## config.mk

```make
export PLATFORM = ihp-sg13g2
export DESIGN_NAME = lu_arbiter_flat
export DESIGN_NICKNAME = d
export VERILOG_FILES = /design/src/rtl/lu_arbiter_if.sv /design/src/rtl/lu_arbiter.sv /design/src/flat_wrapper.sv
export SDC_FILE = /design/constraint.sdc
export NUM_CORES = 1
export LEC_CHECK = 0
export ABC_CLOCK_PERIOD_IN_PS = 3400
export BUFFER_PORTS_ARGS = -buffer_cell sg13g2_buf_2
export CORE_MARGIN = 22
export CORE_UTILIZATION = 35
export CTS_CLUSTER_DIAMETER = 50
export CTS_CLUSTER_SIZE = 7
export DETAILED_ROUTE_END_ITERATION = 7
export MAX_ROUTING_LAYER = Metal4
export PLACE_DENSITY_LB_ADDON = 0.15
export SLEW_MARGIN = 20
export SYNTH_ARGS = -nofsm -noshare
export SYNTH_HDL_FRONTEND = slang
export SYNTH_SLANG_ARGS = --single-unit
```

## constraint.sdc

```tcl
create_clock -name clk -period 3.4 [get_ports clk]
set_clock_uncertainty 0.1 [all_clocks]
set_input_delay 0.51 -clock clk [delete_from_list [all_inputs] [get_ports clk]]
set_output_delay 0.51 -clock clk [all_outputs]
set_load 0.01 [all_outputs]
```

## src/rtl/lu_arbiter_if.sv

```systemverilog
// Bundle of requester, control and LU-side signals for lu_arbiter.
// The slave modport is the arbiter; the master modport is its environment (requesters plus LU).
interface lu_arbiter_if #(
  parameter int W = 8
);
  logic         en;
  logic         req0;
  logic         req1;
  logic [W-1:0] a0;
  logic [W-1:0] b0;
  logic [W-1:0] a1;
  logic [W-1:0] b1;
  logic [1:0]   s0;
  logic [1:0]   s1;
  logic         gnt0;
  logic         gnt1;
  logic         done0;
  logic         done1;
  logic [W-1:0] f;
  logic         busy;
  logic [W-1:0] lu_a;
  logic [W-1:0] lu_b;
  logic [1:0]   lu_s;
  logic [W-1:0] lu_f;

  modport slave (
    input  en, req0, req1, a0, b0, a1, b1, s0, s1, lu_f,
    output gnt0, gnt1, done0, done1, f, busy, lu_a, lu_b, lu_s
  );

  modport master (
    output en, req0, req1, a0, b0, a1, b1, s0, s1, lu_f,
    input  gnt0, gnt1, done0, done1, f, busy, lu_a, lu_b, lu_s
  );
endinterface

```

## src/rtl/lu_arbiter.sv

```systemverilog
// Round-robin two-way arbiter and sequencer for a shared combinational logic unit.
// Every output is a register; an operation takes IDLE -> EXEC -> DONE.
module lu_arbiter #(
  parameter int W = 8
) (
  input logic         clk,
  input logic         rst,
  lu_arbiter_if.slave bus
);

  typedef enum logic [1:0] {
    IDLE = 2'd0,
    EXEC = 2'd1,
    DONE = 2'd2
  } state_t;

  state_t       state_q, state_d;
  logic         last_q,  last_d;
  logic         own_q,   own_d;
  logic         gnt0_q,  gnt0_d;
  logic         gnt1_q,  gnt1_d;
  logic         done0_q, done0_d;
  logic         done1_q, done1_d;
  logic         busy_q,  busy_d;
  logic [W-1:0] f_q,     f_d;
  logic [W-1:0] lu_a_q,  lu_a_d;
  logic [W-1:0] lu_b_q,  lu_b_d;
  logic [1:0]   lu_s_q,  lu_s_d;
  logic         pick;

  always_comb begin
    state_d = state_q;
    last_d  = last_q;
    own_d   = own_q;
    gnt0_d  = 1'b0;
    gnt1_d  = 1'b0;
    done0_d = 1'b0;
    done1_d = 1'b0;
    busy_d  = busy_q;
    f_d     = f_q;
    lu_a_d  = lu_a_q;
    lu_b_d  = lu_b_q;
    lu_s_d  = lu_s_q;
    // Contention goes to the requester that did not own the last grant.
    pick    = (bus.req0 && bus.req1) ? ~last_q : bus.req1;

    unique case (state_q)
      IDLE: begin
        if (bus.en && (bus.req0 || bus.req1)) begin
          own_d   = pick;
          last_d  = pick;
          gnt0_d  = ~pick;
          gnt1_d  = pick;
          busy_d  = 1'b1;
          lu_a_d  = pick ? bus.a1 : bus.a0;
          lu_b_d  = pick ? bus.b1 : bus.b0;
          lu_s_d  = pick ? bus.s1 : bus.s0;
          state_d = EXEC;
        end
      end
      EXEC: begin
        f_d     = bus.lu_f;
        done0_d = ~own_q;
        done1_d = own_q;
        state_d = DONE;
      end
      DONE: begin
        busy_d  = 1'b0;
        state_d = IDLE;
      end
      default: begin
        busy_d  = 1'b0;
        state_d = IDLE;
      end
    endcase
  end

  always_ff @(posedge clk or posedge rst) begin
    if (rst) begin
      state_q <= IDLE;
      last_q  <= 1'b1;
      own_q   <= 1'b0;
      gnt0_q  <= 1'b0;
      gnt1_q  <= 1'b0;
      done0_q <= 1'b0;
      done1_q <= 1'b0;
      busy_q  <= 1'b0;
      f_q     <= '0;
      lu_a_q  <= '0;
      lu_b_q  <= '0;
      lu_s_q  <= '0;
    end else begin
      state_q <= state_d;
      last_q  <= last_d;
      own_q   <= own_d;
      gnt0_q  <= gnt0_d;
      gnt1_q  <= gnt1_d;
      done0_q <= done0_d;
      done1_q <= done1_d;
      busy_q  <= busy_d;
      f_q     <= f_d;
      lu_a_q  <= lu_a_d;
      lu_b_q  <= lu_b_d;
      lu_s_q  <= lu_s_d;
    end
  end

  assign bus.gnt0  = gnt0_q;
  assign bus.gnt1  = gnt1_q;
  assign bus.done0 = done0_q;
  assign bus.done1 = done1_q;
  assign bus.busy  = busy_q;
  assign bus.f     = f_q;
  assign bus.lu_a  = lu_a_q;
  assign bus.lu_b  = lu_b_q;
  assign bus.lu_s  = lu_s_q;

endmodule
```

## src/flat_wrapper.sv

```systemverilog
// flat-port wrapper written by rule: the top's interface ports become plain ports
module lu_arbiter_flat 
#(
  parameter int W = 8
)
  (clk, rst, bus_en, bus_req0, bus_req1, bus_a0, bus_b0, bus_a1, bus_b1, bus_s0, bus_s1, bus_lu_f, bus_gnt0, bus_gnt1, bus_done0, bus_done1, bus_f, bus_busy, bus_lu_a, bus_lu_b, bus_lu_s);
  lu_arbiter_if #(.W(W)) bus_i ();
  input logic clk;
  input logic rst;
  input wire logic [$bits(bus_i.en)-1:0] bus_en;
  input wire logic [$bits(bus_i.req0)-1:0] bus_req0;
  input wire logic [$bits(bus_i.req1)-1:0] bus_req1;
  input wire logic [$bits(bus_i.a0)-1:0] bus_a0;
  input wire logic [$bits(bus_i.b0)-1:0] bus_b0;
  input wire logic [$bits(bus_i.a1)-1:0] bus_a1;
  input wire logic [$bits(bus_i.b1)-1:0] bus_b1;
  input wire logic [$bits(bus_i.s0)-1:0] bus_s0;
  input wire logic [$bits(bus_i.s1)-1:0] bus_s1;
  input wire logic [$bits(bus_i.lu_f)-1:0] bus_lu_f;
  output wire logic [$bits(bus_i.gnt0)-1:0] bus_gnt0;
  output wire logic [$bits(bus_i.gnt1)-1:0] bus_gnt1;
  output wire logic [$bits(bus_i.done0)-1:0] bus_done0;
  output wire logic [$bits(bus_i.done1)-1:0] bus_done1;
  output wire logic [$bits(bus_i.f)-1:0] bus_f;
  output wire logic [$bits(bus_i.busy)-1:0] bus_busy;
  output wire logic [$bits(bus_i.lu_a)-1:0] bus_lu_a;
  output wire logic [$bits(bus_i.lu_b)-1:0] bus_lu_b;
  output wire logic [$bits(bus_i.lu_s)-1:0] bus_lu_s;
  assign bus_i.en = bus_en;
  assign bus_i.req0 = bus_req0;
  assign bus_i.req1 = bus_req1;
  assign bus_i.a0 = bus_a0;
  assign bus_i.b0 = bus_b0;
  assign bus_i.a1 = bus_a1;
  assign bus_i.b1 = bus_b1;
  assign bus_i.s0 = bus_s0;
  assign bus_i.s1 = bus_s1;
  assign bus_i.lu_f = bus_lu_f;
  assign bus_gnt0 = bus_i.gnt0;
  assign bus_gnt1 = bus_i.gnt1;
  assign bus_done0 = bus_i.done0;
  assign bus_done1 = bus_i.done1;
  assign bus_f = bus_i.f;
  assign bus_busy = bus_i.busy;
  assign bus_lu_a = bus_i.lu_a;
  assign bus_lu_b = bus_i.lu_b;
  assign bus_lu_s = bus_i.lu_s;
  lu_arbiter #(.W(W)) u_core (.clk(clk), .rst(rst), .bus(bus_i));
endmodule
```

* After elaboration in Yosys (flattened, before gate mapping) *
Index checks and enable logic that the tools add are counted.

operators by class
  equal/unequal tests = 2
  multiplexer cells = 14
  bitwise logic cells = 4
  reduce and logical (&&, ||, !) cells = 6

operators with widths
  operator                                       count
  two-way mux 8 bit                              2
  two-way mux 1 bit                              8
  two-way mux 2 bit                              2
  inverter 1 bit                                 4
  case mux 2 bit (2 select lines)                1
  AND reduction 2 bit                            2
  == test 2 x 1 -> 1 bit, second input constant  1
  logical AND 1 bit                              2
  zero test 2 bit                                1
  != test 2 x 1 -> 1 bit, second input constant  1
  case mux 1 bit (2 select lines)                1
  logical OR 1 bit                               1

word-level totals
  register bits = 35
  input port bits = 49

* Depth between registers and ports, before layout *
Gate-level depths: netlist of run 1.

  word-level depth = 5
  gate-level depth with buffers = 6
  gate-level depth less buffers = 4

* Worst setup path after synthesis of run 1 *
No wires, ideal clock.

  path type = input -> register
  from = input port bus_req0
  to = register u_core.lu_a_q[0], in the netlist u_core.bus.lu_a[0]
  setup time = 0.128 ns
  data arrival time = 0.946 ns
  required time = 3.172 ns
  setup slack = 2.226 ns
  cell stages on the path = 6
  path through = inv_1 o21ai_1 buf_4 buf_8 o21ai_1 a22oi_1

between the ends
  longest elaborated chain between the ends = 3

ends and longest elaborated chain
  element                                                          RTL line                            RTL
  from (decl)                                                      flat_wrapper.sv:11                  input wire logic [$bits(bus_i.req0)-1:0] bus_req0;
  logical AND 1 bit / logical OR 1 bit (equally long branches)     lu_arbiter.sv:45, lu_arbiter.sv:49
  two-way mux 1 bit / logical AND 1 bit (equally long branches)    lu_arbiter.sv:45, lu_arbiter.sv:49
  two-way mux 8 bit / AND reduction 2 bit (equally long branches)  n/a
  to (signal assigned)                                             lu_arbiter.sv:102                   lu_a_q <= lu_a_d;
  to (decl)                                                        lu_arbiter.sv:26                    logic [W-1:0] lu_a_q, lu_a_d;

Parallel ways exist; a longest one is shown, timed or not.
A chain may end at the register's enable or synchronous reset.

* Final worst setup path of run 1 *
  from = input port bus_req0
  to = register u_core.lu_a_q[5], in the netlist u_core.bus.lu_a[5]

Same word-level chain as after synthesis.

==> results of run 1 <==
[critical path, delay by kind of cell]
family,cells,cell delay (ps)
compound gates,3,400
buf+inv,4,550
[per-layer routing]
metal | wire, µm | vias up | track usage, %
Metal3 | 3270 | 2 | 8.94
Metal4 | 3 | 0 | 0
Metal2 | 3710 | 589 | 13.8
Metal5 | 0 | - | -
Metal1 | - | 729 | -
[registers in the layout (all words and copies together), names as in the netlist]
| name | cells |
|---|---|
| u_core.last_q | 1 |
| u_core.bus.gnt0 | 1 |
| u_core.bus.lu_a | 8 |
| u_core.bus.done0 | 1 |
| u_core.bus.busy | 1 |
| u_core.bus.done1 | 1 |
| u_core.bus.gnt1 | 1 |
| u_core.bus.lu_b | 8 |
| u_core.bus.f | 8 |
| u_core.own_q | 1 |
| u_core.bus.lu_s | 2 |
| u_core.state_q | 2 |
[logic make-up after synthesis]
| logic type | after synthesis | synth area share (%) |
|---|---|---|
| buffers and inverters | 35 | 8.54 |
| flip-flops | 35 | 60.7 |
| AND/OR/NAND/NOR | 26 | 11.0 |
| multiplexers | 8 | 5.14 |
| AO/OA/AOI/OAI | 42 | 14.6 |
[metrics by stage]
| step | power [µW] | area (µm²) | util (%) |
|---|---|---|---|
| 3_5_place_dp | 957 | 3560 | 45.6 |
| 5_1_grt | 1200 | 3720 | 47.7 |
| 3_3_place_gp | 953 | 3560 | 45.6 |
| 6_report | 1140 | 3720 | 47.7 |
| 2_1_floorplan | 836 | 2830 | - |
| 4_1_cts | 1160 | 3720 | 47.7 |
[cell usage in the layout, fill, tap and decap left out, types with 2 or more instances in the layout]
cell type         n
sg13g2_a21oi_1    3
sg13g2_a22oi_1   18
sg13g2_buf_1     18
sg13g2_buf_2     79
sg13g2_buf_4      9
sg13g2_dfrbpq_1  35
sg13g2_inv_1     29
sg13g2_mux2_1     8
sg13g2_nand3b_1  18
sg13g2_nor2b_1    2
sg13g2_o21ai_1   21
[where the power goes]
group	switching [µW]	internal [µW]	total [µW]
Combinational	118	115	232
Clock	95.8	101	197
Sequential	32.2	681	713
Total	246	896	1140
[layout make-up]
type,count,area share (%)
sequential,35,46.1
clock buffer,9,3.51
multi-input combinational,76,23.4
timing repair buffer,97,22.8
inverter,24,3.51
clock inverter,5,0.732
[final timing paths]
check,from,end,slack (ps),depth (start not counted)
min,u_core.own_q$_DFFE_PP0P_,u_core.bus.done0$_DFF_PP0_,160,1
max,bus_req0,u_core.bus.lu_a[5]$_DFFE_PP0P_,1930,7
min in group asynchronous,rst,u_core.own_q$_DFFE_PP0P_,640,3
min reg2reg,u_core.own_q$_DFFE_PP0P_,u_core.bus.done0$_DFF_PP0_,160,1
max reg2reg,u_core.last_q$_DFFE_PP1P_,u_core.bus.lu_a[5]$_DFFE_PP0P_,2100,5
max in group asynchronous,rst,u_core.bus.lu_s[1]$_DFFE_PP0P_,2080,5
==> impl_metrics.toml, run 1 <==
[route]
drc_errors = 0
avgRoutedWirePerCell_um = 28.4
drtAntennaViolNets = 0
detail_route.vias_per_cell = 5.37
initialDrtViolationCount = 53
drt_first_pass_iters = 4
via_count = 1320
drt_wl_total_um = 6980

[floorplanning]
core_area_um2 = 7800
num_tap_cells = 0
num_rows = 23
fp.dieH_um = 134
ios = 80
effective_utilization_at_floorplan_pct = 36.2
fp.dieArea_um2 = 17900
die_width_um = 134

[run]
cap_viol_max_count = 0

[sta]
hold_slack_ps = 164
finalSetupViolations = 0
period_minus_slack_ps = 1470
timing_max_transition_violations_final = 0
slew-limit-headroom_pct = 84.5
clock.fmax_mhz = 679
fin_tns_setup_ps = 0
worst_slack_ps = 1930
fin_crit_sh_pct = 43.3
fanout_violations = 0
tightestPinTransition_ps = 389
hold_violations = 0
rsz0062_at_grt = "no"

[finish]
finish.net_count = 292
area_growth_syn_to_layout_pct = 31.7
regArea_um2 = 1710
drive_above_1_share_pct = 36.2
fillCellCount = 482
final-instance-count-excl-fill = 246
area_of_the_multi_input_gates_um2 = 869
antenna-diode-count = 0

[global_route]
grt_remaining_overflow = 0
global_route.usage.total_pct = 7.71
vias_in_the_first_global_route = 1498
number_of_antenna_violations_at_the_first_check_in_global_routing = 0
wire_length_of_the_first_global_routing_pass_um = 10300
largest_net_degree_at_the_start_of_global_routing = 9

[cts]
numCtsBuffers = 9
insertion_delay_ps = 220
cts_post_setup_buffers_inserted = 0
quantity_of_gates_resized_following_cts = 0
cts.reportedPaths.clkPinSlew_ps = 40
clock_sinks = 35
cts-htree-levels = 3
cts_tree = "done"
cts-root-to-sink-buffers = 2
cts-root-buf = "sg13g2_buf_4"
hold_buffers = 0

[placement]
post-place-ws_ps = 1680
final_replace_weighted_congestion = 0.680
dp_hpwl_um = 5640
port_buffers = 79
dpl.cell_count = 232

[power_and_ir_drop]
ir_worst_vdd_mv = 2.77
power.leakage_uw = 0.272
power_density_nw_per_um2 = 307

[logic_synthesis]
yosys.cell_types.count = 18
mappedNetlistArea_um2 = 2830
ys.warnings.count = 1
synth_area_leaders = "sg13g2_dfrbpq_1, sg13g2_nand3b_1, sg13g2_a22oi_1"
cell_taking_the_most_area_after_synthesis = "sg13g2_dfrbpq_1"
syn_nets = 195
share_of_synthesized_area_occupied_by_flip_flops_and_latches_pct = 60.7
synthTopCellsByCount = "sg13g2_dfrbpq_1, sg13g2_inv_1, sg13g2_o21ai_1"
post_synth_inst_count = 146
yosysMostFrequentCell = "sg13g2_dfrbpq_1"
syn_area_per_cell_um2 = 19.3
synth_top_area_share_pct = 60.7
ys.flop_type = "sg13g2_dfrbpq_1"
synth-seq-cells = 35

[worst_setup_path]
cp_slowest_stage_delay_ps = 230
kind_of_start_point_of_the_critical_path = "primary input"
critical_path_data_arrival_time_ps = 1470
worstPathRequired_ps = 3390
path_class = "primary input to register"
timing.critical_path.fanout_max = 8
timing.critical_path.cells = "buf_2, inv_1, o21ai_1, buf_1, buf_1, o21ai_1, a22oi_1"
timing.critical_path.slowest_stage_cell = "sg13g2_buf_1"
critPathCaptureType = "register"

[run_status]
run_status = "complete, no violations"

[hold_path]
hold_class = "register to register"
No activity file was read; power rests on OpenSTA's default activity.
==> run 2, diff against run 1 <==
--- a/config.mk
+++ b/config.mk
@@ -5,7 +5,7 @@
 export SDC_FILE = /design/constraint.sdc
 export NUM_CORES = 1
 export LEC_CHECK = 0
-export ABC_CLOCK_PERIOD_IN_PS = 3400
+export ABC_CLOCK_PERIOD_IN_PS = 1300
 export BUFFER_PORTS_ARGS = -buffer_cell sg13g2_buf_2
 export CORE_MARGIN = 22
 export CORE_UTILIZATION = 35
==> constraint.sdc (replaced) <==
create_clock -name clk -period 1.3 [get_ports clk]
set_clock_uncertainty 0.1 [all_clocks]
set_input_delay 0.195 -clock clk [delete_from_list [all_inputs] [get_ports clk]]
set_output_delay 0.195 -clock clk [all_outputs]
set_load 0.01 [all_outputs]
==> run 2 against run 1 <==
Power grew to 2.6 times the previous value. Critical endpoint is now u_core.bus.lu_a[3]$_DFFE_PP0P_. Critical path depth is 3 lower. First-iteration DRC count is 9.4% lower. Global-route usage is 0.14 points lower. Sequential power grew to 2.6 times the previous value. Utilization is 0.47 points higher. Via count is 1.1% higher. Worst setup slack worse by 1700 ps. Cell count is 1.6% higher. Wire length is 3.3% lower. Cell area is 0.98% higher. Combinational power grew to 2.6 times the previous value.
==> impl_metrics.toml, run 2 (synthesized netlist as in run 1, its figures left out) <==
[worst_setup_path]
critPathCaptureType = "register"
timing.reg2reg.setup_slack_ps = 180
timing.critical_path.fanout_max = 8
worstPathRequired_ps = 1290
timing.critical_path.cells = "nor3_2, o21ai_1, buf_1, a22oi_1"
timing.critical_path.slowest_stage_cell = "sg13g2_dfrbpq_1"
critical-path-top-delay-family = "compound AO/OA/AOI/OAI gates"
critical_path_data_arrival_time_ps = 1110
kind_of_start_point_of_the_critical_path = "register"
path_class = "register to register"
cp_slowest_stage_delay_ps = 210
worstPathBufferInverterCount = 1

[floorplanning]
fp.dieH_um = 134
num_tap_cells = 0
effective_utilization_at_floorplan_pct = 36.2
ios = 80
die_width_um = 134
core_area_um2 = 7800
fp.dieArea_um2 = 17900
num_rows = 23

[power_and_ir_drop]
ir_worst_vdd_mv = 6.03
part_of_the_total_power_dissipated_in_combinational_logic_pct = 20.5
power.share.sequential_pct = 62.3
power.switching_fraction_pct = 21.4
power_density_nw_per_um2 = 797
net_switching_power_of_the_design_uw = 641
p_int_uw = 2350
power.leakage_uw = 0.270
clock_power_share_pct = 17.2
report.power.total_uw = 2990

[cts]
numCtsBuffers = 9
cts-root-to-sink-buffers = 2
cts_post_setup_buffers_inserted = 0
quantity_of_gates_resized_following_cts = 0
cts-root-buf = "sg13g2_buf_4"
cts_tree = "done"
insertion_delay_ps = 220
hold_buffers = 0
cts.reportedPaths.clkPinSlew_ps = 40
cts-htree-levels = 3
clock_sinks = 35

[sta]
tightestPinTransition_ps = 307
clock.fmax_mhz = 893
rsz0062_at_grt = "no"
hold_slack_ps = 59.5
hold_violations = 0
fanout_violations = 0
period_minus_slack_ps = 1120
fin_crit_sh_pct = 86.2
slew-limit-headroom_pct = 87.7
finalSetupViolations = 0
timing_max_transition_violations_final = 0
fin_tns_setup_ps = 0

[hold_path]
hold_class = "primary input to register"

[route]
drtAntennaViolNets = 0
drt_wl_total_um = 6750
drc_errors = 0
wl_metal3_um = 3140
detail_route.vias_per_cell = 5.34
drt_first_pass_iters = 4
via_count = 1334
initialDrtViolationCount = 48
detail_route.wirelength.metal2_um = 3520
route.metal4.wl_um = 94
avgRoutedWirePerCell_um = 27.0

[global_route]
largest_net_degree_at_the_start_of_global_routing = 9
number_of_antenna_violations_at_the_first_check_in_global_routing = 0
global_route.usage.total_pct = 7.57
vias_in_the_first_global_route = 1525
grt_remaining_overflow = 0
wire_length_of_the_first_global_routing_pass_um = 10200

[finish]
drive_above_1_share_pct = 37.2
finalInstanceArea_um2 = 3760
area_growth_syn_to_layout_pct = 32.9
most-common-layout-cells = "sg13g2_buf_2, sg13g2_dfrbpq_1, sg13g2_inv_1, sg13g2_o21ai_1"
finish.net_count = 296
final_common_cell = "sg13g2_buf_2"
antenna-diode-count = 0

[run]
cap_viol_max_count = 0

[placement]
dp_hpwl_um = 5540
final_replace_weighted_congestion = 0.659
place_area_um2 = 3600
port_buffers = 79

[run_status]
run_status = "complete, no violations"
[run 2: changes by cell type in the layout (fill, tap and decap cells not counted)]
cell,before,now
sg13g2_buf_2,79,83
[run 2: final timing paths]
kind	start	endpoint	depth (start not counted)
max in group asynchronous	rst	u_core.bus.lu_a[5]$_DFFE_PP0P_	3
min	bus_lu_f[0]	u_core.bus.f[0]$_DFFE_PP0P_	2
max	u_core.state_q[1]$_DFFE_PP0P_	u_core.bus.lu_a[3]$_DFFE_PP0P_	4
min reg2reg	u_core.own_q$_DFFE_PP0P_	u_core.bus.done0$_DFF_PP0_	1
min in group asynchronous	rst	u_core.bus.lu_b[1]$_DFFE_PP0P_	2
max reg2reg	u_core.state_q[1]$_DFFE_PP0P_	u_core.bus.lu_a[3]$_DFFE_PP0P_	4
[run 2: stage by stage]
stage | setup slack, ps | utilization, % | instances
after global routing | 87.4 | 48.1 | 250
after floorplan | 190 | - | 146
final | 180 | 48.1 | 250
after detailed placement | 104 | 46.1 | 236
after global placement | 171 | 46.1 | 236
after CTS | 163 | 48.1 | 250
[run 2: final cells by class]
cell class / count / area, µm²
Clock buffer: 9 / 131
Timing Repair Buffer: 101 / 884
Fill cell: 485 / 4050
Inverter: 24 / 131
Sequential cell: 35 / 1710
Multi-Input combinational cell: 76 / 869
Clock inverter: 5 / 27.2
[run 2: worst register-to-register path: stages (launching register included)]
cell and delay [ps]:
sg13g2_dfrbpq_1 210, sg13g2_nor3_2 160, sg13g2_o21ai_1 210, sg13g2_buf_1 200, sg13g2_a22oi_1 120
[run 2: power groups by stage]
stage          clock network (µW)  registers (µW)  logic, µW
2_1_floorplan                   0            1920        266
3_3_place_gp                    0            1880        632
3_5_place_dp                    0            1880        632
4_1_cts                       533            1870        631
5_1_grt                       573            1890        687
6_report                      516            1860        614
[run 2: layer usage]
metal	vias up	share of wire, %	track usage, %
Metal1	737	-	-
Metal2	580	52	13.5
Metal3	17	46	8.68
Metal4	0	1.4	0.133
Metal5	-	0	-
